This run uses the ASAP7 PDK with modified .lib files. The gates' delay, capacitance and power values were changed, so the results differ from those of the original ASAP7. The other PDK files (.lef, .gds, wire RC) are unchanged.

`config.mk`:
```
export PLATFORM = asap7
export DESIGN_NAME = mem_access_ctrl
export DESIGN_NICKNAME = d
export VERILOG_FILES = /design/src/rtl/mem_access_ctrl.sv
export SDC_FILE = /design/constraint.sdc
export NUM_CORES = 1
export LEC_CHECK = 0
export BUFFER_PORTS_ARGS = -buffer_cell BUFx2_ASAP7_75t_R
export CAP_MARGIN = 10
export CORE_AREA = 1 1 23.3 19.1
export CORNER = TC
export CTS_CLUSTER_SIZE = 8
export DETAILED_ROUTE_END_ITERATION = 8
export DIE_AREA = 0 0 24.3 20.1
export SLEW_MARGIN = 0
export SYNTH_ARGS = -nofsm -noshare
export SYNTH_HDL_FRONTEND = slang
export SYNTH_SLANG_ARGS = --single-unit
export TC_NLDM_LIB_FILES = /design/modified/asap7sc7p5t_AO_RVT_TT_nldm_211120.lib /design/modified/asap7sc7p5t_INVBUF_RVT_TT_nldm_220122.lib /design/modified/asap7sc7p5t_OA_RVT_TT_nldm_211120.lib /design/modified/asap7sc7p5t_SIMPLE_RVT_TT_nldm_211120.lib /design/modified/asap7sc7p5t_SEQ_RVT_TT_nldm_220123.lib
```
`constraint.sdc`:
```
# times in ps, capacitances in fF
create_clock -name clk -period 520 [get_ports clk]
set_clock_uncertainty 20 [all_clocks]
set_input_delay 52 -clock clk [delete_from_list [all_inputs] [get_ports clk]]
set_output_delay 52 -clock clk [all_outputs]
set_load 0.5 [all_outputs]
```
`src/rtl/mem_access_ctrl.sv`:
```
// ============================================================================
// mem_access_ctrl : MEM-stage load/store sequencer with lane steering,
//                   misalignment detection and bus acknowledge timeout.
// Revision 1.0
// ============================================================================
`default_nettype none

module mem_access_ctrl #(
    parameter int ACK_TIMEOUT = 16
) (
    input  logic        clk,
    input  logic        rst,
    input  logic [3:0]  i_mem_op,
    input  logic [31:0] i_addr,
    input  logic [31:0] i_store_data,
    input  logic        i_wreg,
    input  logic [4:0]  i_wreg_addr,
    input  logic [31:0] i_wreg_data,
    output logic        o_wreg,
    output logic [4:0]  o_wreg_addr,
    output logic [31:0] o_wreg_data,
    output logic        o_stall,
    output logic        o_bus_req,
    output logic        o_bus_we,
    output logic [31:0] o_bus_addr,
    output logic [31:0] o_bus_wdata,
    output logic [3:0]  o_bus_sel,
    input  logic        i_bus_ack,
    input  logic [31:0] i_bus_rdata,
    output logic        o_misalign,
    output logic        o_bus_err
);

    localparam logic [3:0] c_OP_LB  = 4'd1;
    localparam logic [3:0] c_OP_LBU = 4'd2;
    localparam logic [3:0] c_OP_LH  = 4'd3;
    localparam logic [3:0] c_OP_LHU = 4'd4;
    localparam logic [3:0] c_OP_LW  = 4'd5;
    localparam logic [3:0] c_OP_SB  = 4'd6;
    localparam logic [3:0] c_OP_SH  = 4'd7;
    localparam logic [3:0] c_OP_SW  = 4'd8;

    localparam logic [1:0] c_ST_IDLE = 2'd0;
    localparam logic [1:0] c_ST_BUS  = 2'd1;
    localparam logic [1:0] c_ST_DONE = 2'd2;

    localparam logic [7:0] c_TMO_LAST = 8'(ACK_TIMEOUT - 1);

    logic [1:0]  state_q, state_d;
    logic [7:0]  cnt_q;
    logic [3:0]  op_q;
    logic [1:0]  off_q;
    logic [31:0] rdata_q;
    logic        ok_q;
    logic        bus_req_q, bus_we_q;
    logic [31:0] bus_addr_q, bus_wdata_q;
    logic [3:0]  bus_sel_q;
    logic        misalign_q, bus_err_q;

    logic        is_load, is_store, is_valid;
    logic        sz_byte, sz_half, sz_word;
    logic        misal, start, tmo;
    logic [3:0]  sel;
    logic [31:0] wdata;
    logic [7:0]  ld_byte;
    logic [15:0] ld_half;
    logic [31:0] ld_data;

    // Op decode; codes 9-15 fall out as neither load nor store (NONE)
    always_comb begin
        is_load  = (i_mem_op >= c_OP_LB) && (i_mem_op <= c_OP_LW);
        is_store = (i_mem_op >= c_OP_SB) && (i_mem_op <= c_OP_SW);
        is_valid = is_load || is_store;
        sz_byte  = (i_mem_op == c_OP_LB) || (i_mem_op == c_OP_LBU) || (i_mem_op == c_OP_SB);
        sz_half  = (i_mem_op == c_OP_LH) || (i_mem_op == c_OP_LHU) || (i_mem_op == c_OP_SH);
        sz_word  = (i_mem_op == c_OP_LW) || (i_mem_op == c_OP_SW);
        misal    = (sz_half && i_addr[0]) || (sz_word && (i_addr[1:0] != 2'b00));
        start    = (state_q == c_ST_IDLE) && is_valid && !misal;
        tmo      = (state_q == c_ST_BUS) && !i_bus_ack && (cnt_q == c_TMO_LAST);
    end

    always_comb begin
        sel   = 4'b0000;
        wdata = 32'h0;
        if (sz_byte) begin
            sel = 4'b0001 << i_addr[1:0];
        end else if (sz_half) begin
            sel = i_addr[1] ? 4'b1100 : 4'b0011;
        end else if (sz_word) begin
            sel = 4'b1111;
        end
        if (is_store) begin
            if (sz_byte) begin
                wdata = {4{i_store_data[7:0]}};
            end else if (sz_half) begin
                wdata = {2{i_store_data[15:0]}};
            end else begin
                wdata = i_store_data;
            end
        end
    end

    always_comb begin
        state_d = state_q;
        case (state_q)
            c_ST_IDLE: if (start) state_d = c_ST_BUS;
            c_ST_BUS:  if (i_bus_ack || tmo) state_d = c_ST_DONE;
            c_ST_DONE: state_d = c_ST_IDLE;
            default:   state_d = c_ST_IDLE;
        endcase
    end

    always_ff @(posedge clk) begin
        if (rst) begin
            state_q     <= c_ST_IDLE;
            cnt_q       <= 8'd0;
            op_q        <= 4'd0;
            off_q       <= 2'd0;
            rdata_q     <= 32'h0;
            ok_q        <= 1'b0;
            bus_req_q   <= 1'b0;
            bus_we_q    <= 1'b0;
            bus_addr_q  <= 32'h0;
            bus_wdata_q <= 32'h0;
            bus_sel_q   <= 4'b0000;
            misalign_q  <= 1'b0;
            bus_err_q   <= 1'b0;
        end else begin
            state_q    <= state_d;
            misalign_q <= (state_q == c_ST_IDLE) && is_valid && misal;
            bus_err_q  <= tmo;
            if (start) begin
                cnt_q       <= 8'd0;
                op_q        <= i_mem_op;
                off_q       <= i_addr[1:0];
                bus_req_q   <= 1'b1;
                bus_we_q    <= is_store;
                bus_addr_q  <= {i_addr[31:2], 2'b00};
                bus_wdata_q <= wdata;
                bus_sel_q   <= sel;
            end else if (state_q == c_ST_BUS) begin
                if (i_bus_ack || tmo) begin
                    // Ack wins over a coincident timeout
                    rdata_q     <= i_bus_rdata;
                    ok_q        <= i_bus_ack;
                    bus_req_q   <= 1'b0;
                    bus_we_q    <= 1'b0;
                    bus_addr_q  <= 32'h0;
                    bus_wdata_q <= 32'h0;
                    bus_sel_q   <= 4'b0000;
                end else begin
                    cnt_q <= cnt_q + 8'd1;
                end
            end
        end
    end

    always_comb begin
        case (off_q)
            2'd0:    ld_byte = rdata_q[7:0];
            2'd1:    ld_byte = rdata_q[15:8];
            2'd2:    ld_byte = rdata_q[23:16];
            default: ld_byte = rdata_q[31:24];
        endcase
        ld_half = off_q[1] ? rdata_q[31:16] : rdata_q[15:0];
        case (op_q)
            c_OP_LB:  ld_data = {{24{ld_byte[7]}}, ld_byte};
            c_OP_LBU: ld_data = {24'h0, ld_byte};
            c_OP_LH:  ld_data = {{16{ld_half[15]}}, ld_half};
            c_OP_LHU: ld_data = {16'h0, ld_half};
            default:  ld_data = rdata_q;
        endcase
    end

    always_comb begin
        o_stall     = 1'b0;
        o_wreg      = 1'b0;
        o_wreg_addr = 5'd0;
        o_wreg_data = 32'h0;
        if (!rst) begin
            case (state_q)
                c_ST_IDLE: begin
                    if (is_valid) begin
                        o_stall = !misal;
                    end else begin
                        o_wreg      = i_wreg;
                        o_wreg_addr = i_wreg_addr;
                        o_wreg_data = i_wreg_data;
                    end
                end
                c_ST_BUS: o_stall = 1'b1;
                c_ST_DONE: begin
                    if (ok_q) begin
                        o_wreg      = i_wreg;
                        o_wreg_addr = i_wreg_addr;
                        o_wreg_data = (op_q <= c_OP_LW) ? ld_data : i_wreg_data;
                    end
                end
                default: o_stall = 1'b0;
            endcase
        end
    end

    assign o_bus_req   = bus_req_q;
    assign o_bus_we    = bus_we_q;
    assign o_bus_addr  = bus_addr_q;
    assign o_bus_wdata = bus_wdata_q;
    assign o_bus_sel   = bus_sel_q;
    assign o_misalign  = misalign_q;
    assign o_bus_err   = bus_err_q;

endmodule

`default_nettype wire

```
`asap7_excerpts/config.mk`:
```
# Some lines of asap7/config.mk
# The design's config.mk overrides what is set with ?=.
export DONT_USE_CELLS          = *x1p*_ASAP7* *xp*_ASAP7*
export DONT_USE_CELLS          += SDF* ICG*
export IO_PLACER_H             ?= M4
export IO_PLACER_V             ?= M5
export PLACE_DENSITY ?= 0.60
export MIN_ROUTING_LAYER       ?= M2
export MIN_CLK_ROUTING_LAYER   ?= M4
export MAX_ROUTING_LAYER       ?= M7
```
`asap7_excerpts/tech.lef`:
```
# Some lines of asap7/lef/asap7_tech_1x_201209.lef
LAYER M2
  TYPE ROUTING ;
  DIRECTION HORIZONTAL ;
  WIDTH 0.018 ;
  PITCH 0.045 0.036 ;
END M2
LAYER M3
  TYPE ROUTING ;
  DIRECTION VERTICAL ;
  PITCH 0.036 ;
  WIDTH 0.018 ;
END M3
LAYER M4
  TYPE ROUTING ;
  DIRECTION HORIZONTAL ;
  PITCH 0.048 ;
  WIDTH 0.024 ;
END M4
LAYER M5
  TYPE ROUTING ;
  DIRECTION VERTICAL ;
  PITCH 0.048 ;
  WIDTH 0.024 ;
END M5
LAYER M6
  TYPE ROUTING ;
  DIRECTION HORIZONTAL ;
  PITCH 0.064 ;
  WIDTH 0.032 ;
END M6
LAYER M7
  TYPE ROUTING ;
  DIRECTION VERTICAL ;
  PITCH 0.064 ;
  WIDTH 0.032 ;
  TYPE ROUTING ;
  DIRECTION VERTICAL ;
END M7
# Some lines of asap7/lef/asap7sc7p5t_28_R_1x_220121a.lef
SITE asap7sc7p5t
  CLASS CORE ;
  SIZE 0.054 BY 0.270 ;
END asap7sc7p5t
```
`asap7_excerpts/setRC.tcl`:
```
# Some lines of asap7/setRC.tcl
# Resistance in kohm and capacitance in fF, per um of wire. Final timing uses extracted values instead.
set_layer_rc -layer M2 -resistance 4.62311E-02 -capacitance 1.84542E-01
set_layer_rc -layer M3 -resistance 3.63251E-02 -capacitance 1.53955E-01
set_layer_rc -layer M4 -resistance 2.03083E-02 -capacitance 1.89434E-01
set_layer_rc -layer M5 -resistance 1.93005E-02 -capacitance 1.71593E-01
set_layer_rc -layer M6 -resistance 1.18619E-02 -capacitance 1.76146E-01
set_layer_rc -layer M7 -resistance 1.25311E-02 -capacitance 1.47030E-01
set_wire_rc -signal -resistance 3.23151E-02 -capacitance 1.73323E-01
set_wire_rc -clock -resistance 5.13971E-02 -capacitance 1.44549E-01
```
`asap7_excerpts/modified/cells.lib`:
```
/* modified .lib: these are not the original PDK's values */
/* Excerpt of the modified library that the flow read. It holds, for a selection of cell families,
   the type with the most total area after synthesis of the first run. Some cells of the worst setup
   path after synthesis of the first run are included. Delay tables are given for some arcs of that
   path, cut to the rows and columns near its slews and loads. Where several tables fit an arc's
   edges, the slowest sets its delay; tables that set no delay on this path are left out. The other
   tables are samples, cut to their first index points. Units and nominal conditions, the same in
   each file, are given once. Other cells, attributes and tables are omitted. */
/* /design/modified/asap7sc7p5t_AO_RVT_TT_nldm_211120.lib (modified) */
library (asap7sc7p5t_AO_RVT_TT_nldm_211120) {
  delay_model : table_lookup;
  capacitive_load_unit (1,ff);
  leakage_power_unit : "1pW";
  time_unit : "1ps";
  voltage_unit : "1V";
  nom_voltage : 0.7;
  lu_table_template (delay_template_7x7_x1) {
    variable_1 : input_net_transition;
    variable_2 : total_output_net_capacitance;
  }
  power_lut_template (power_template_7x7_x1) {
    variable_1 : input_transition_time;
    variable_2 : total_output_net_capacitance;
  }
  cell (AO32x1_ASAP7_75t_R) {
    area : 0.11664;
    leakage_power () {
      value : 107.053;
    }
    pin (Y) {
      direction : output;
      function : "(A1 * A2 * A3) + (B1 * B2)";
      max_capacitance : 46.08;
      internal_power () {
        related_pin : "B2";
        when : "(!A1 * !A2 * !A3 * B1)";
        rise_power (power_template_7x7_x1) {
          index_1 ("5, 10, 20");
          index_2 ("0.72, 1.44, 2.88");
          values ( \
            "0.113006, 0.117105, 0.121328", \
            "0.11023, 0.114281, 0.118611", \
            "0.105969, 0.108996, 0.112196" \
          );
        }
      }
    }
    pin (A1) {
      direction : input;
      capacitance : 0.437087;
    }
    pin (A2) {
      direction : input;
      capacitance : 0.362679;
    }
    pin (A3) {
      direction : input;
      capacitance : 0.404834;
    }
    pin (B1) {
      direction : input;
      capacitance : 0.385454;
    }
    pin (B2) {
      direction : input;
      capacitance : 0.348986;
    }
  }
  cell (AOI211x1_ASAP7_75t_R) {
    area : 0.17496;
    pin (Y) {
      direction : output;
      function : "(!A1 * !B * !C) + (!A2 * !B * !C)";
      max_capacitance : 46.08;
      timing () {
        related_pin : "A2";
        timing_sense : negative_unate;
        timing_type : combinational;
        cell_fall (delay_template_7x7_x1) {
          index_1 ("20, 40, 80");
          index_2 ("0.72, 1.44");
          values ( \
            "21.8213, 26.5829", \
            "28.2066, 33.9865", \
            "37.5467, 44.8619" \
          );
        }
      }
    }
    pin (A1) {
      direction : input;
      capacitance : 0.714576;
    }
    pin (A2) {
      direction : input;
      capacitance : 0.7874;
    }
    pin (B) {
      direction : input;
      capacitance : 0.766185;
    }
    pin (C) {
      direction : input;
      capacitance : 0.838845;
    }
  }
}
/* /design/modified/asap7sc7p5t_INVBUF_RVT_TT_nldm_220122.lib (modified) */
library (asap7sc7p5t_INVBUF_RVT_TT_nldm_211120) {
  lu_table_template (delay_template_7x7_x1) {
    variable_1 : input_net_transition;
    variable_2 : total_output_net_capacitance;
  }
  power_lut_template (power_template_7x7_x1) {
    variable_1 : input_transition_time;
    variable_2 : total_output_net_capacitance;
  }
  cell (BUFx2_ASAP7_75t_R) {
    area : 0.0729;
    pin (Y) {
      direction : output;
      function : "A";
      max_capacitance : 92.16;
      timing () {
        related_pin : "A";
        timing_sense : positive_unate;
        timing_type : combinational;
        cell_fall (delay_template_7x7_x1) {
          index_1 ("10, 20");
          index_2 ("1.44, 2.88");
          values ( \
            "29.8284, 34.3726", \
            "35.2748, 39.6923" \
          );
        }
      }
    }
    pin (A) {
      direction : input;
      capacitance : 0.443452;
    }
  }
  cell (BUFx3_ASAP7_75t_R) {
    area : 0.08748;
    leakage_power () {
      value : 221.007;
    }
    pin (Y) {
      direction : output;
      function : "A";
      max_capacitance : 92.16;
      timing () {
        related_pin : "A";
        timing_sense : positive_unate;
        timing_type : combinational;
        cell_fall (delay_template_7x7_x1) {
          index_1 ("10, 20");
          index_2 ("5.76, 11.52");
          values ( \
            "35.9989, 45.8744", \
            "41.3997, 51.0246" \
          );
        }
      }
      internal_power () {
        related_pin : "A";
        rise_power (power_template_7x7_x1) {
          index_1 ("5, 10, 20");
          index_2 ("1.44, 2.88, 5.76");
          values ( \
            "0.462154, 0.481491, 0.502297", \
            "0.454505, 0.472068, 0.492698", \
            "0.44133, 0.453919, 0.465918" \
          );
        }
      }
    }
    pin (A) {
      direction : input;
      capacitance : 0.52256;
    }
  }
  cell (INVx1_ASAP7_75t_R) {
    area : 0.04374;
    leakage_power () {
      value : 94.1322;
    }
    pin (Y) {
      direction : output;
      function : "!A";
      max_capacitance : 46.08;
    }
    pin (A) {
      direction : input;
      capacitance : 0.607529;
    }
  }
  cell (INVx4_ASAP7_75t_R) {
    area : 0.08748;
    pin (Y) {
      direction : output;
      function : "!A";
      max_capacitance : 184.32;
      timing () {
        related_pin : "A";
        timing_sense : negative_unate;
        timing_type : combinational;
        cell_rise (delay_template_7x7_x1) {
          index_1 ("10, 20, 40");
          index_2 ("5.76, 11.52, 23.04");
          values ( \
            "16.7278, 25.2319, 42.3318", \
            "22.1254, 31.0245, 48.1009", \
            "29.9056, 41.4823, 59.3301" \
          );
        }
      }
    }
    pin (A) {
      direction : input;
      capacitance : 2.28972;
    }
  }
}
/* /design/modified/asap7sc7p5t_OA_RVT_TT_nldm_211120.lib (modified) */
library (asap7sc7p5t_OA_RVT_TT_nldm_211120) {
  lu_table_template (delay_template_7x7_x1) {
    variable_1 : input_net_transition;
    variable_2 : total_output_net_capacitance;
  }
  cell (OA211x2_ASAP7_75t_R) {
    area : 0.11664;
    leakage_power () {
      value : 201.226;
    }
    pin (Y) {
      direction : output;
      function : "(A1 * B * C) + (A2 * B * C)";
      max_capacitance : 92.16;
    }
    pin (A1) {
      direction : input;
      capacitance : 0.483211;
    }
    pin (A2) {
      direction : input;
      capacitance : 0.511739;
    }
    pin (B) {
      direction : input;
      capacitance : 0.389874;
    }
    pin (C) {
      direction : input;
      capacitance : 0.400409;
    }
  }
  cell (OAI21x1_ASAP7_75t_R) {
    area : 0.11664;
    pin (Y) {
      direction : output;
      function : "(!A1 * !A2) + (!B)";
      max_capacitance : 46.08;
      timing () {
        related_pin : "B";
        timing_sense : negative_unate;
        timing_type : combinational;
        when : "(!A1 * A2)";
        cell_fall (delay_template_7x7_x1) {
          index_1 ("20, 40");
          index_2 ("0.72, 1.44");
          values ( \
            "12.9147, 15.6066", \
            "16.6176, 20.2212" \
          );
        }
      }
    }
    pin (A1) {
      direction : input;
      capacitance : 1.10128;
    }
    pin (A2) {
      direction : input;
      capacitance : 0.942972;
    }
    pin (B) {
      direction : input;
      capacitance : 1.23818;
    }
  }
}
/* /design/modified/asap7sc7p5t_SIMPLE_RVT_TT_nldm_211120.lib (modified) */
library (asap7sc7p5t_SIMPLE_RVT_TT_nldm_211120) {
  lu_table_template (delay_template_7x7_x1) {
    variable_1 : input_net_transition;
    variable_2 : total_output_net_capacitance;
  }
  cell (AND2x2_ASAP7_75t_R) {
    area : 0.08748;
    leakage_power () {
      value : 224.679;
    }
    pin (Y) {
      direction : output;
      function : "(A * B)";
      max_capacitance : 92.16;
      timing () {
        related_pin : "A";
        timing_sense : positive_unate;
        timing_type : combinational;
        cell_rise (delay_template_7x7_x1) {
          index_1 ("5, 10, 20");
          index_2 ("1.44, 2.88");
          values ( \
            "22.7611, 26.9582", \
            "24.1799, 28.3643", \
            "26.8839, 31.0612" \
          );
        }
      }
    }
    pin (A) {
      direction : input;
      capacitance : 0.570325;
    }
    pin (B) {
      direction : input;
      capacitance : 0.62106;
    }
  }
  cell (NAND2x1_ASAP7_75t_R) {
    area : 0.08748;
    leakage_power () {
      value : 102.184;
    }
    pin (Y) {
      direction : output;
      function : "(!A) + (!B)";
      max_capacitance : 46.08;
      timing () {
        related_pin : "A";
        timing_sense : negative_unate;
        timing_type : combinational;
        cell_rise (delay_template_7x7_x1) {
          index_1 ("5, 10, 20");
          index_2 ("0.72, 1.44");
          values ( \
            "10.896, 14.0084", \
            "12.6971, 15.9117", \
            "16.5382, 19.6922" \
          );
        }
      }
    }
    pin (A) {
      direction : input;
      capacitance : 0.821852;
    }
    pin (B) {
      direction : input;
      capacitance : 0.821975;
    }
  }
  cell (NOR2x1_ASAP7_75t_R) {
    area : 0.08748;
    leakage_power () {
      value : 121.453;
    }
    pin (Y) {
      direction : output;
      function : "(!A * !B)";
      max_capacitance : 46.08;
    }
    pin (A) {
      direction : input;
      capacitance : 1.20163;
    }
    pin (B) {
      direction : input;
      capacitance : 1.22062;
    }
  }
  cell (NOR2x2_ASAP7_75t_R) {
    area : 0.1458;
    pin (Y) {
      direction : output;
      function : "(!A * !B)";
      max_capacitance : 92.16;
      timing () {
        related_pin : "A";
        timing_sense : negative_unate;
        timing_type : combinational;
        cell_rise (delay_template_7x7_x1) {
          index_1 ("5, 10, 20");
          index_2 ("5.76, 11.52");
          values ( \
            "23.9432, 38.9392", \
            "26.0104, 41.0184", \
            "29.6823, 44.7493" \
          );
        }
      }
    }
    pin (A) {
      direction : input;
      capacitance : 2.31695;
    }
    pin (B) {
      direction : input;
      capacitance : 2.461;
    }
  }
  cell (OR2x2_ASAP7_75t_R) {
    area : 0.08748;
    leakage_power () {
      value : 249.309;
    }
    pin (Y) {
      direction : output;
      function : "(A) + (B)";
      max_capacitance : 92.16;
      timing () {
        related_pin : "A";
        timing_sense : positive_unate;
        timing_type : combinational;
        cell_rise (delay_template_7x7_x1) {
          index_1 ("5, 10, 20");
          index_2 ("1.44, 2.88");
          values ( \
            "25.2316, 29.8324", \
            "27.6375, 32.26", \
            "32.2296, 36.7925" \
          );
        }
      }
    }
    pin (A) {
      direction : input;
      capacitance : 0.496583;
    }
    pin (B) {
      direction : input;
      capacitance : 0.510349;
    }
  }
  cell (TIELOx1_ASAP7_75t_R) {
    area : 0.04374;
    leakage_power () {
      value : 1.97015;
    }
    pin (L) {
      direction : output;
      function : "0";
    }
  }
  cell (XOR2x2_ASAP7_75t_R) {
    area : 0.16038;
    leakage_power () {
      value : 222.544;
    }
    pin (Y) {
      direction : output;
      function : "(A * !B) + (!A * B)";
      max_capacitance : 92.16;
      timing () {
        related_pin : "A";
        timing_sense : positive_unate;
        timing_type : combinational;
        when : "!B";
        cell_rise (delay_template_7x7_x1) {
          index_1 ("5, 10");
          index_2 ("1.44, 2.88, 5.76");
          values ( \
            "28.4447, 33.2688, 41.5365", \
            "29.9343, 34.7551, 43.0226" \
          );
        }
      }
    }
    pin (A) {
      direction : input;
      capacitance : 0.801128;
    }
    pin (B) {
      direction : input;
      capacitance : 0.845667;
    }
  }
}
/* /design/modified/asap7sc7p5t_SEQ_RVT_TT_nldm_220123.lib (modified) */
library (asap7sc7p5t_SEQ_RVT_TT_nldm_220123) {
  lu_table_template (delay_template_7x7) {
    variable_1 : input_net_transition;
    variable_2 : total_output_net_capacitance;
  }
  power_lut_template (passive_power_template_7x1) {
    variable_1 : input_transition_time;
  }
  cell (DFFHQNx1_ASAP7_75t_R) {
    area : 0.2916;
    leakage_power () {
      value : 346.903;
    }
    pin (QN) {
      direction : output;
      function : "IQN";
      max_capacitance : 46.08;
      timing () {
        related_pin : "CLK";
        timing_sense : non_unate;
        timing_type : rising_edge;
        cell_fall (delay_template_7x7) {
          index_1 ("5, 10, 20");
          index_2 ("0.72, 1.44, 2.88");
          values ( \
            "51.752, 57.7172, 67.1972", \
            "53.7342, 59.6978, 69.1787", \
            "57.4636, 63.4289, 72.9079" \
          );
        }
      }
    }
    pin (CLK) {
      direction : input;
      capacitance : 0.446252;
      internal_power () {
        when : "(!D * !QN)";
        fall_power (passive_power_template_7x1) {
          index_1 ("5, 10");
          values ( \
            "0.608267, 0.604629" \
          );
        }
      }
    }
    pin (D) {
      direction : input;
      capacitance : 0.525293;
    }
    ff (IQN,IQNN) {
      clocked_on : "CLK";
      next_state : "!D";
    }
  }
}
```
# results with the modified .lib
Use of the excerpt's cells after synthesis of the first run
Instances and area: DFFHQNx1 (count 119, area 34.700 um^2); AO32x1 (count 91, area 10.614 um^2); BUFx3 (count 64, area 5.599 um^2); BUFx2 (count 74, area 5.395 um^2); NAND2x1 (count 61, area 5.336 um^2); OA211x2 (count 44, area 5.132 um^2); INVx1 (count 94, area 4.112 um^2); AND2x2 (count 45, area 3.937 um^2); OAI21x1 (count 29, area 3.383 um^2); OR2x2 (count 17, area 1.487 um^2); NOR2x1 (count 9, area 0.787 um^2); XOR2x2 (count 4, area 0.642 um^2); AOI211x1 (count 1, area 0.175 um^2); NOR2x2 (count 1, area 0.146 um^2); INVx4 (count 1, area 0.087 um^2); TIELOx1 (count 1, area 0.044 um^2); other types (22) (count 185, area 20.529 um^2); all cells (count 840, area 102.104 um^2).

Slew, load and delay along the worst setup path after synthesis of the first run
No wires, ideal clock.

Path type: register to output. Clock arrival at the launching flip-flop: 0.0 ps.

Arcs: DFFHQNx1 (pins CLK -> QN, edges rise -> fall, input transition 0.0 ps, load capacitance 0.52 fF, cell delay 48.1 ps); BUFx3 (pins A -> Y, edges fall -> fall, input transition 19.4 ps, load capacitance 7.75 fF, cell delay 44.4 ps); INVx4 (pins A -> Y, edges fall -> rise, input transition 32.4 ps, load capacitance 5.98 fF, cell delay 27.4 ps); AOI211x1 (pins A2 -> Y, edges rise -> fall, input transition 31.6 ps, load capacitance 1.01 fF, cell delay 27.7 ps); OA21x2 (pins A1 -> Y, edges fall -> fall, input transition 32.4 ps, load capacitance 2.74 fF, cell delay 35.0 ps); NOR2x2 (pins A -> Y, edges fall -> rise, input transition 16.7 ps, load capacitance 9.36 fF, cell delay 37.9 ps); BUFx12f (pins A -> Y, edges rise -> rise, input transition 61.4 ps, load capacitance 12.36 fF, cell delay 46.9 ps); OAI21x1 (pins B -> Y, edges rise -> fall, input transition 23.9 ps, load capacitance 0.34 fF, cell delay 12.1 ps); AO32x1 (pins B2 -> Y, edges fall -> fall, input transition 16.5 ps, load capacitance 0.44 fF, cell delay 34.5 ps); BUFx2 (pins A -> Y, edges fall -> fall, input transition 11.4 ps, load capacitance 0.50 fF, cell delay 27.6 ps).

Arrival: 341.6 ps. Data required time: 448.0 ps. Setup slack: 106.4 ps.

# results with the modified .lib
==> out/results.txt, run 1 <==
status -> complete, but fails checks
failing checks -> negative setup slack
Post-route DRC -> 0
crit start category -> flop
Filler cells -> 1,848
RSZ-0062 raised after global routing -> true
post-layout power -> 1.13 mW
Ant. Diodes -> 0
number of port buffers -> 249
clock buffer count from CTS -> 17
Crit Path Class -> reg -> out
worst setup path startpoint -> off_q[1]
M3 Usage GRT -> 0.134
cell area after placement -> 113 µm²
Initial Utilization -> 0.258
fin worst setup slack -> -3.50 ps
Seq/Total Area, Yosys -> 0.340
Congestion Overflow GR -> 0
Tcrit/Tclk final -> 1.01
top cell type's share of synthesized area -> 0.340
post-route minimum period -> 523 ps
Yosys top cell by area -> DFFHQNx1
drt via density -> 6.86
hold_sp -> i_store_data[3]
Clock Latency Late Sink -> 114 ps
crit path DAT -> 452 ps
FF+latch count, synth -> 119
H-tree depth -> 4
ANT nets after route -> 0
clock-pin slew on the worst setup and hold paths -> 17 ps
CP Capture Type -> primary output
Vias -> 9,276
Layout Nets -> 1,349
Die Width -> 24.3 µm
Core Rows -> 66
Max clock buf depth -> 2
initial DRC count -> 263
Slew headroom -> 0.256
DR WL/cell -> 2.27 µm
M2 Use GR -> 0.173
Core Region -> 396 µm²
gr busiest metal -> M2
CP required -> 448 ps
max-capacitance violation count -> 0
Syn Inst Count -> 840
Post-synth ARST share -> 0
Fmax achieved -> 1910 MHz
Area Overhead vs Synth -> 35.4%
area of the multi-input gates -> 50.3 µm²
Mapped Area -> 102 µm²
routing usage on M4 -> 0.0360
top post-synthesis cells by area -> DFFHQNx1, AO32x1, BUFx3
total die area -> 488 µm²
Design Area, Final -> 138 µm²
share of post-route cells with drive strength above 1 -> 0.571
Cell variety after synth -> 38
Worst IR Drop VDD -> 0.00344 V
TritonCTS clock tree -> built
GRT Resource Usage Total -> 0.0751
dpl hpwl -> 2160 µm
RR Startpoint -> cnt_q[5]
Power Density -> 8150 nW/µm²
CTS sink cnt -> 119
sequential cell area -> 34.8 µm²
final setup violation count -> 7
total routed wirelength -> 3070 µm
fin. max-slew vios -> 0
Hold Crit Class -> in -> reg
Die Y -> 20.1 µm
gp weighted congestion -> 0.578
synth warn -> 1
Least-Margin Pin Slew -> 238 ps
vias in the first global route -> 8,727
CP Max Fanout -> 7
Clock Tree Root -> BUFx8
first-pass GRT wire length -> 4610 µm
Lkg Pwr -> 165 nW
Final Hold Violating Endpoints -> 0
syn_area_per_cell -> 0.122 µm²
Boundary Pins -> 252
ys flop type -> DFFHQNx1
largest net degree at the start of global routing -> 78
Detailed Routing Iterations Pass 1 -> 4
-- area by class of cell --
cell class              instances  area share
clock buffers                  24      0.0437
clock inverters                 8     0.00432
inverters                      98      0.0320
multi-input cells             471       0.364
flip-flops and latches        119       0.252
well taps                     132      0.0278
tie cells                       2    0.000633
repair buffers                499       0.276
-- layer usage --
layer	routed length, µm	share of wire
M7	0	0
M3	1320	0.43
M4	344	0.11
M5	160	0.052
M2	1250	0.41
M6	0	0
-- critical path: stages, from the launching register on --
cell and delay, ps:
DFFHQNx2 84, NAND2x1 16, OA211x2 41, OR5x1 81, OA211x2 55, AO32x1 34
BUFx3 28
-- flip-flops by register name (all words and copies together) (netlist names) --
register	flops
o_bus_wdata	32
rdata_q	32
o_bus_addr	30
cnt_q	8
o_bus_sel	4
op_q	4
off_q	2
state_q	2
o_bus_err	1
o_bus_req	1
o_bus_we	1
o_misalign	1
ok_q	1
-- cells in the final DEF, fill, tap and decap left out, types with 2 or more instances in the layout --
cell type,count
AO221x1,7
OR3x1,16
XNOR2x2,2
AO222x2,8
OAI22x1,4
BUFx6f,10
NOR2x1,9
BUFx3,42
OA21x2,25
XOR2x2,4
DFFHQNx2,5
BUFx4f,6
OR2x2,17
NAND2x2,2
AND3x1,17
AND3x2,2
BUFx2,441
AOI21x1,25
OR4x1,4
AO22x1,13
OA211x2,44
AO32x1,91
DFFHQNx1,114
BUFx16f,16
INVx3,2
AO21x1,35
INVx1,91
INVx4,3
BUFx4,6
AND2x2,44
OR5x1,3
INVx2,9
NAND2x1,59
OAI21x1,29
TIELOx1,2
-- worst paths after layout --
check	to	slack (ps)	cells after the start
max	o_wreg_data[13]	-3	6
min	o_bus_wdata[3]	8	4
max reg2reg	o_bus_req	107	6
min reg2reg	o_bus_sel[1]	45	1
-- report_power, final --
group          switching, mW  internal (mW)
Clock                  0.122          0.412
Combinational         0.0955          0.170
Sequential            0.0130          0.315
-- stage by stage --
stage | instances | hold WS, ps | setup TNS (ps) | setup slack (ps) | utilization
global route | 1353 | 3.29 | -321 | -20.0 | 0.349
CTS | 1350 | 0.0965 | -82.3 | -10.7 | 0.345
finish | 1353 | 8.40 | -13.1 | -3.50 | 0.349
detailed placement | 1085 | 45.0 | 0 | 58.2 | 0.284
floorplan | 841 | 37.0 | 0 | 106 | -
global placement | 1085 | 43.8 | 0 | 59.9 | 0.284
-- cells in the mapped netlist (13+ instances only) --
library cell	number
OA21x2	24
OR2x2	17
AO22x1	13
AO32x1	91
AND3x1	19
AND2x2	45
BUFx3	64
OA211x2	44
DFFHQNx1	119
NAND2x1	61
OR3x1	17
AO21x1	36
AOI21x1	25
BUFx2	74
OAI21x1	29
INVx1	94
-- logic make-up after synthesis --
logic type | count (synthesis) | synth area share
AOI/OAI and AO/OA | 283 | 0.320
and+or+nand+nor | 180 | 0.158
DFF | 119 | 0.340
buffers and inverters | 250 | 0.171
xor gates and xnor gates | 7 | 0.0111
other | 1 | 0.000428
-- what timing repair did --
item	in CTS	in global routing
endpoints found under the hold margin	100	0
gates cloned	1	1
hold buffers	218	0
endpoints found under the setup margin	32	32
setup buffers	14	2
pin swaps	10	4
gates resized for setup	15	39
(Power assumes the default switching activity.)
==> run 2: changes to the inputs <==
Settings changed: SKIP_CTS_REPAIR_TIMING set to 1, TNS_END_PERCENT set to 20.
# results with the modified .lib
==> out/results.txt, run 2 (synthesized netlist as in run 1, its figures left out) <==
CTS sink cnt -> 119
Final Hold Violating Endpoints -> 0
Slew headroom -> 0.229
CP required -> 448 ps
dpl hpwl -> 2160 µm
clock-pin slew on the worst setup and hold paths -> 17 ps
GRT Resource Usage Total -> 0.0688
Detailed Routing Iterations Pass 1 -> 4
Clock Tree Root -> BUFx8
final setup violation count -> 30
Congestion Overflow GR -> 0
RSZ-0062 raised after global routing -> true
Vias -> 9,323
M2 WL -> 1260 µm
CP Capture Type -> primary output
max-capacitance violation count -> 0
gp weighted congestion -> 0.578
clock buffer count from CTS -> 17
Core Rows -> 66
Fmax achieved -> 1880 MHz
Clock Latency Late Sink -> 115 ps
M4 routed WL -> 336 µm
Least-Margin Pin Slew -> 247 ps
commonest non-fill, non-tap cell in the layout -> BUFx2
Design Area, Final -> 137 µm²
Ant. Diodes -> 0
DR WL/cell -> 2.26 µm
Worst IR Drop VDD -> 0.00351 V
Die Y -> 20.1 µm
Area Overhead vs Synth -> 34.1%
Tcrit/Tclk final -> 1.02
Core Region -> 396 µm²
DR WL M3 -> 1300 µm
Power Density -> 8170 nW/µm²
fin. max-slew vios -> 0
first-pass GRT wire length -> 4160 µm
number of port buffers -> 249
most frequent cells in the layout -> BUFx2, DFFHQNx1, INVx1
status -> complete, but fails checks
drt via density -> 6.90
Layout Nets -> 1,347
Setup Total Neg Slack -> -216 ps
crit start category -> flop
Lkg Pwr -> 162 nW
Post-route DRC -> 0
largest net degree at the start of global routing -> 78
Initial Utilization -> 0.258
cell area after placement -> 113 µm²
total die area -> 488 µm²
fin worst setup slack -> -11.8 ps
H-tree depth -> 4
post-route minimum period -> 532 ps
ANT nets after route -> 0
Die Width -> 24.3 µm
TritonCTS clock tree -> built
Max clock buf depth -> 2
share of post-route cells with drive strength above 1 -> 0.565
failing checks -> negative setup slack
Crit Path Class -> reg -> out
crit path DAT -> 460 ps
Hold Crit Class -> in -> reg
initial DRC count -> 230
total routed wirelength -> 3060 µm
vias in the first global route -> 7,491
CP Max Fanout -> 7
Boundary Pins -> 252
==> run 2: metal layers <==
layer / track usage / vias up / share of wire
M1: - / 3637 / -
M7: 0 / - / 0
M4: 0.0405 / 158 / 0.11
M6: 0 / 0 / 0
M2: 0.160 / 4890 / 0.41
M3: 0.113 / 638 / 0.43
M5: 0.0291 / 0 / 0.053
==> run 2: final cells by class <==
| class | count | area, µm² |
|---|---|---|
| clock buffers | 24 | 6.04 |
| clock inverters | 8 | 0.598 |
| fillers | 1856 | 260 |
| inverters | 98 | 4.40 |
| multi-input cells | 471 | 50.0 |
| flip-flops and latches | 119 | 34.8 |
| well taps | 132 | 3.85 |
| tie cells | 2 | 0.0875 |
| repair buffers | 497 | 37.2 |
==> run 2: final timing paths <==
| kind | startpoint | endpoint | slack [ps] | cells past startpoint |
|---|---|---|---|---|
| setup / recovery | off_q[1] | o_wreg_data[14] | -12 | 6 |
| hold / removal | rst | o_bus_wdata[31] | 2 | 4 |
| setup reg to reg | cnt_q[5] | o_bus_req | 105 | 6 |
| hold reg to reg | o_bus_sel[1] | o_bus_sel[1] | 44 | 1 |
==> run 2: metrics by stage <==
step | utilization | setup WS (ps) | hold slack, ps | std cells | total power, mW
finish | 0.345 | -11.8 | 2.34 | 1351 | 1.12
global route | 0.345 | -30.8 | 0.462 | 1351 | 1.15
CTS | 0.301 | -65.2 | -61.3 | 1117 | 1.07
detailed placement | 0.284 | 58.2 | 45.0 | 1085 | 0.541
global placement | 0.284 | 59.9 | 43.8 | 1085 | 0.540
floorplan | - | 106 | 37.0 | 841 | 0.508
==> run 2: critical path: stages (launching register included) <==
cell,delay (ps)
DFFHQNx2,89
INVx4,23
AOI211x1,29
OR5x1,89
OA211x2,55
AO32x1,33
BUFx2,29
==> run 2: power breakdown <==
part	total, mW	switching, mW	leakage, nW	internal [mW]
clock	0.534	0.122	11.2	0.412
combinational	0.256	0.0939	111	0.162
sequential	0.328	0.0133	40.2	0.315
total	1.12	0.229	162	0.889
==> run 3: changes to the inputs <==
Clock period 520 ps to 630 ps, I/O delays scaled along.
# results with the modified .lib
==> out/results.txt, run 3 (synthesized netlist as in run 1, its figures left out) <==
status -> complete, no violations
max-capacitance violation count -> 0
H-tree depth -> 4
Critical Path Slowest Stage Cell -> DFFHQNx1
drt via density -> 7.04
Clock Tree Root -> BUFx8
largest net degree at the start of global routing -> 61
crit start category -> flop
fin. max-slew vios -> 0
most frequent cells in the layout -> BUFx2, DFFHQNx1, INVx1
clock buffer count from CTS -> 17
worst-path cell chain -> NAND2x1 -> NOR2x1 -> OA21x2 -> OA21x2 -> AO221x1 -> AOI21x1 -> BUFx2
CP required -> 547 ps
final setup violation count -> 0
commonest non-fill, non-tap cell in the layout -> BUFx2
Top cell by count, worst path -> OA21x2
Die Width -> 24.3 µm
total die area -> 488 µm²
TritonCTS clock tree -> built
crit path DAT -> 514 ps
number of port buffers -> 249
CTS sink cnt -> 119
gp weighted congestion -> 0.563
Core Rows -> 66
GRT Resource Usage Total -> 0.0694
Crit Path Class -> reg -> out
Filler cells -> 1,821
post-route minimum period -> 597 ps
Setup Total Neg Slack -> 0 ps
Design Area, Final -> 131 µm²
RSZ-0062 raised after global routing -> false
ANT nets after route -> 0
Detailed Routing Iterations Pass 1 -> 4
initial DRC count -> 235
Clock Latency Late Sink -> 112 ps
crit-path max cell delay -> 110 ps
CP Capture Type -> primary output
Ant. Diodes -> 0
Fmax achieved -> 1670 MHz
Max clock buf depth -> 2
DR WL/cell -> 2.36 µm
Area Overhead vs Synth -> 27.9%
clock-pin slew on the worst setup and hold paths -> 18 ps
Lkg Pwr -> 152 nW
Slew headroom -> 0.375
total routed wirelength -> 3000 µm
Final Hold Violating Endpoints -> 0
Post-route DRC -> 0
Congestion Overflow GR -> 0
CP Max Fanout -> 23
first-pass GRT wire length -> 4200 µm
Power Density -> 6830 nW/µm²
cell area after placement -> 112 µm²
dpl hpwl -> 2170 µm
Layout Nets -> 1,267
Core Region -> 396 µm²
Tcrit/Tclk final -> 0.948
Least-Margin Pin Slew -> 200 ps
Vias -> 8,948
vias in the first global route -> 7,471
Boundary Pins -> 252
Initial Utilization -> 0.258
Hold Crit Class -> in -> reg
share of post-route cells with drive strength above 1 -> 0.529
Die Y -> 20.1 µm
Worst IR Drop VDD -> 0.00257 V
-- run 3: cell types whose count changed in the layout (fill, tap and decap cells not counted), moves of 2 or more --
cell      change
INVx5         +2
BUFx4f        -2
DFFHQNx1      +4
BUFx4         -5
INVx2         -2
DFFHQNx2      -4
BUFx6f        -3
INVx4         +5
BUFx2        -48
BUFx3        -27
-- run 3: power by group --
part / internal (mW) / switching [mW]
Sequential: 0.259 / 0.0117
Clock: 0.318 / 0.112
Combinational: 0.116 / 0.0737
-- run 3: worst paths after layout --
kind | from | to | slack, ps | cells after the start
worst min register to register | o_bus_sel[1] | o_bus_sel[1] | 40 | 1
worst max-delay path | op_q[1] | o_wreg_data[3] | 33 | 7
worst min-delay path | rst | ok_q | 2 | 2
worst max register to register | cnt_q[2] | cnt_q[3] | 230 | 6
-- run 3: critical path, delay by kind of cell (launching register included) --
family	cells	cell delay (ps)
AO/OA/AOI/OAI	4	164
flip-flops	1	110
AND/OR/NAND/NOR	2	81
buffers and inverters	1	35
-- run 3: per-stage QoR --
| step | worst slack [ps] | hold slack (ps) | power (mW) | cells | util |
|---|---|---|---|---|---|
| floorplan | 205 | 37.0 | 0.420 | 841 | - |
| global placement | 88.0 | 39.6 | 0.445 | 1079 | 0.283 |
| detailed placement | 80.7 | 39.5 | 0.445 | 1079 | 0.283 |
| CTS | 6.30 | -47.0 | 0.872 | 1111 | 0.300 |
| global route | 13.8 | -0.235 | 0.914 | 1271 | 0.329 |
| finish | 32.7 | 1.76 | 0.892 | 1271 | 0.329 |
-- run 3: area by class of cell --
type                    instances  area [µm²]  share of cell area
multi-input cells             470        49.9               0.382
flip-flops and latches        119        34.7               0.266
repair buffers                418        30.8               0.236
clock buffers                  18        5.41              0.0414
inverters                      98        4.39              0.0336
well taps                     132        3.85              0.0295
clock inverters                14        1.43              0.0109
tie cells                       2      0.0875            0.000670
-- run 3: routing by layer --
layer / wire [µm] / vias up / track usage
M1: - / 3475 / -
M2: 1240 / 4723 / 0.162
M3: 1270 / 593 / 0.120
M4: 328 / 157 / 0.0373
M5: 158 / 0 / 0.0244
M6: 0 / 0 / 0
M7: 0 / - / 0
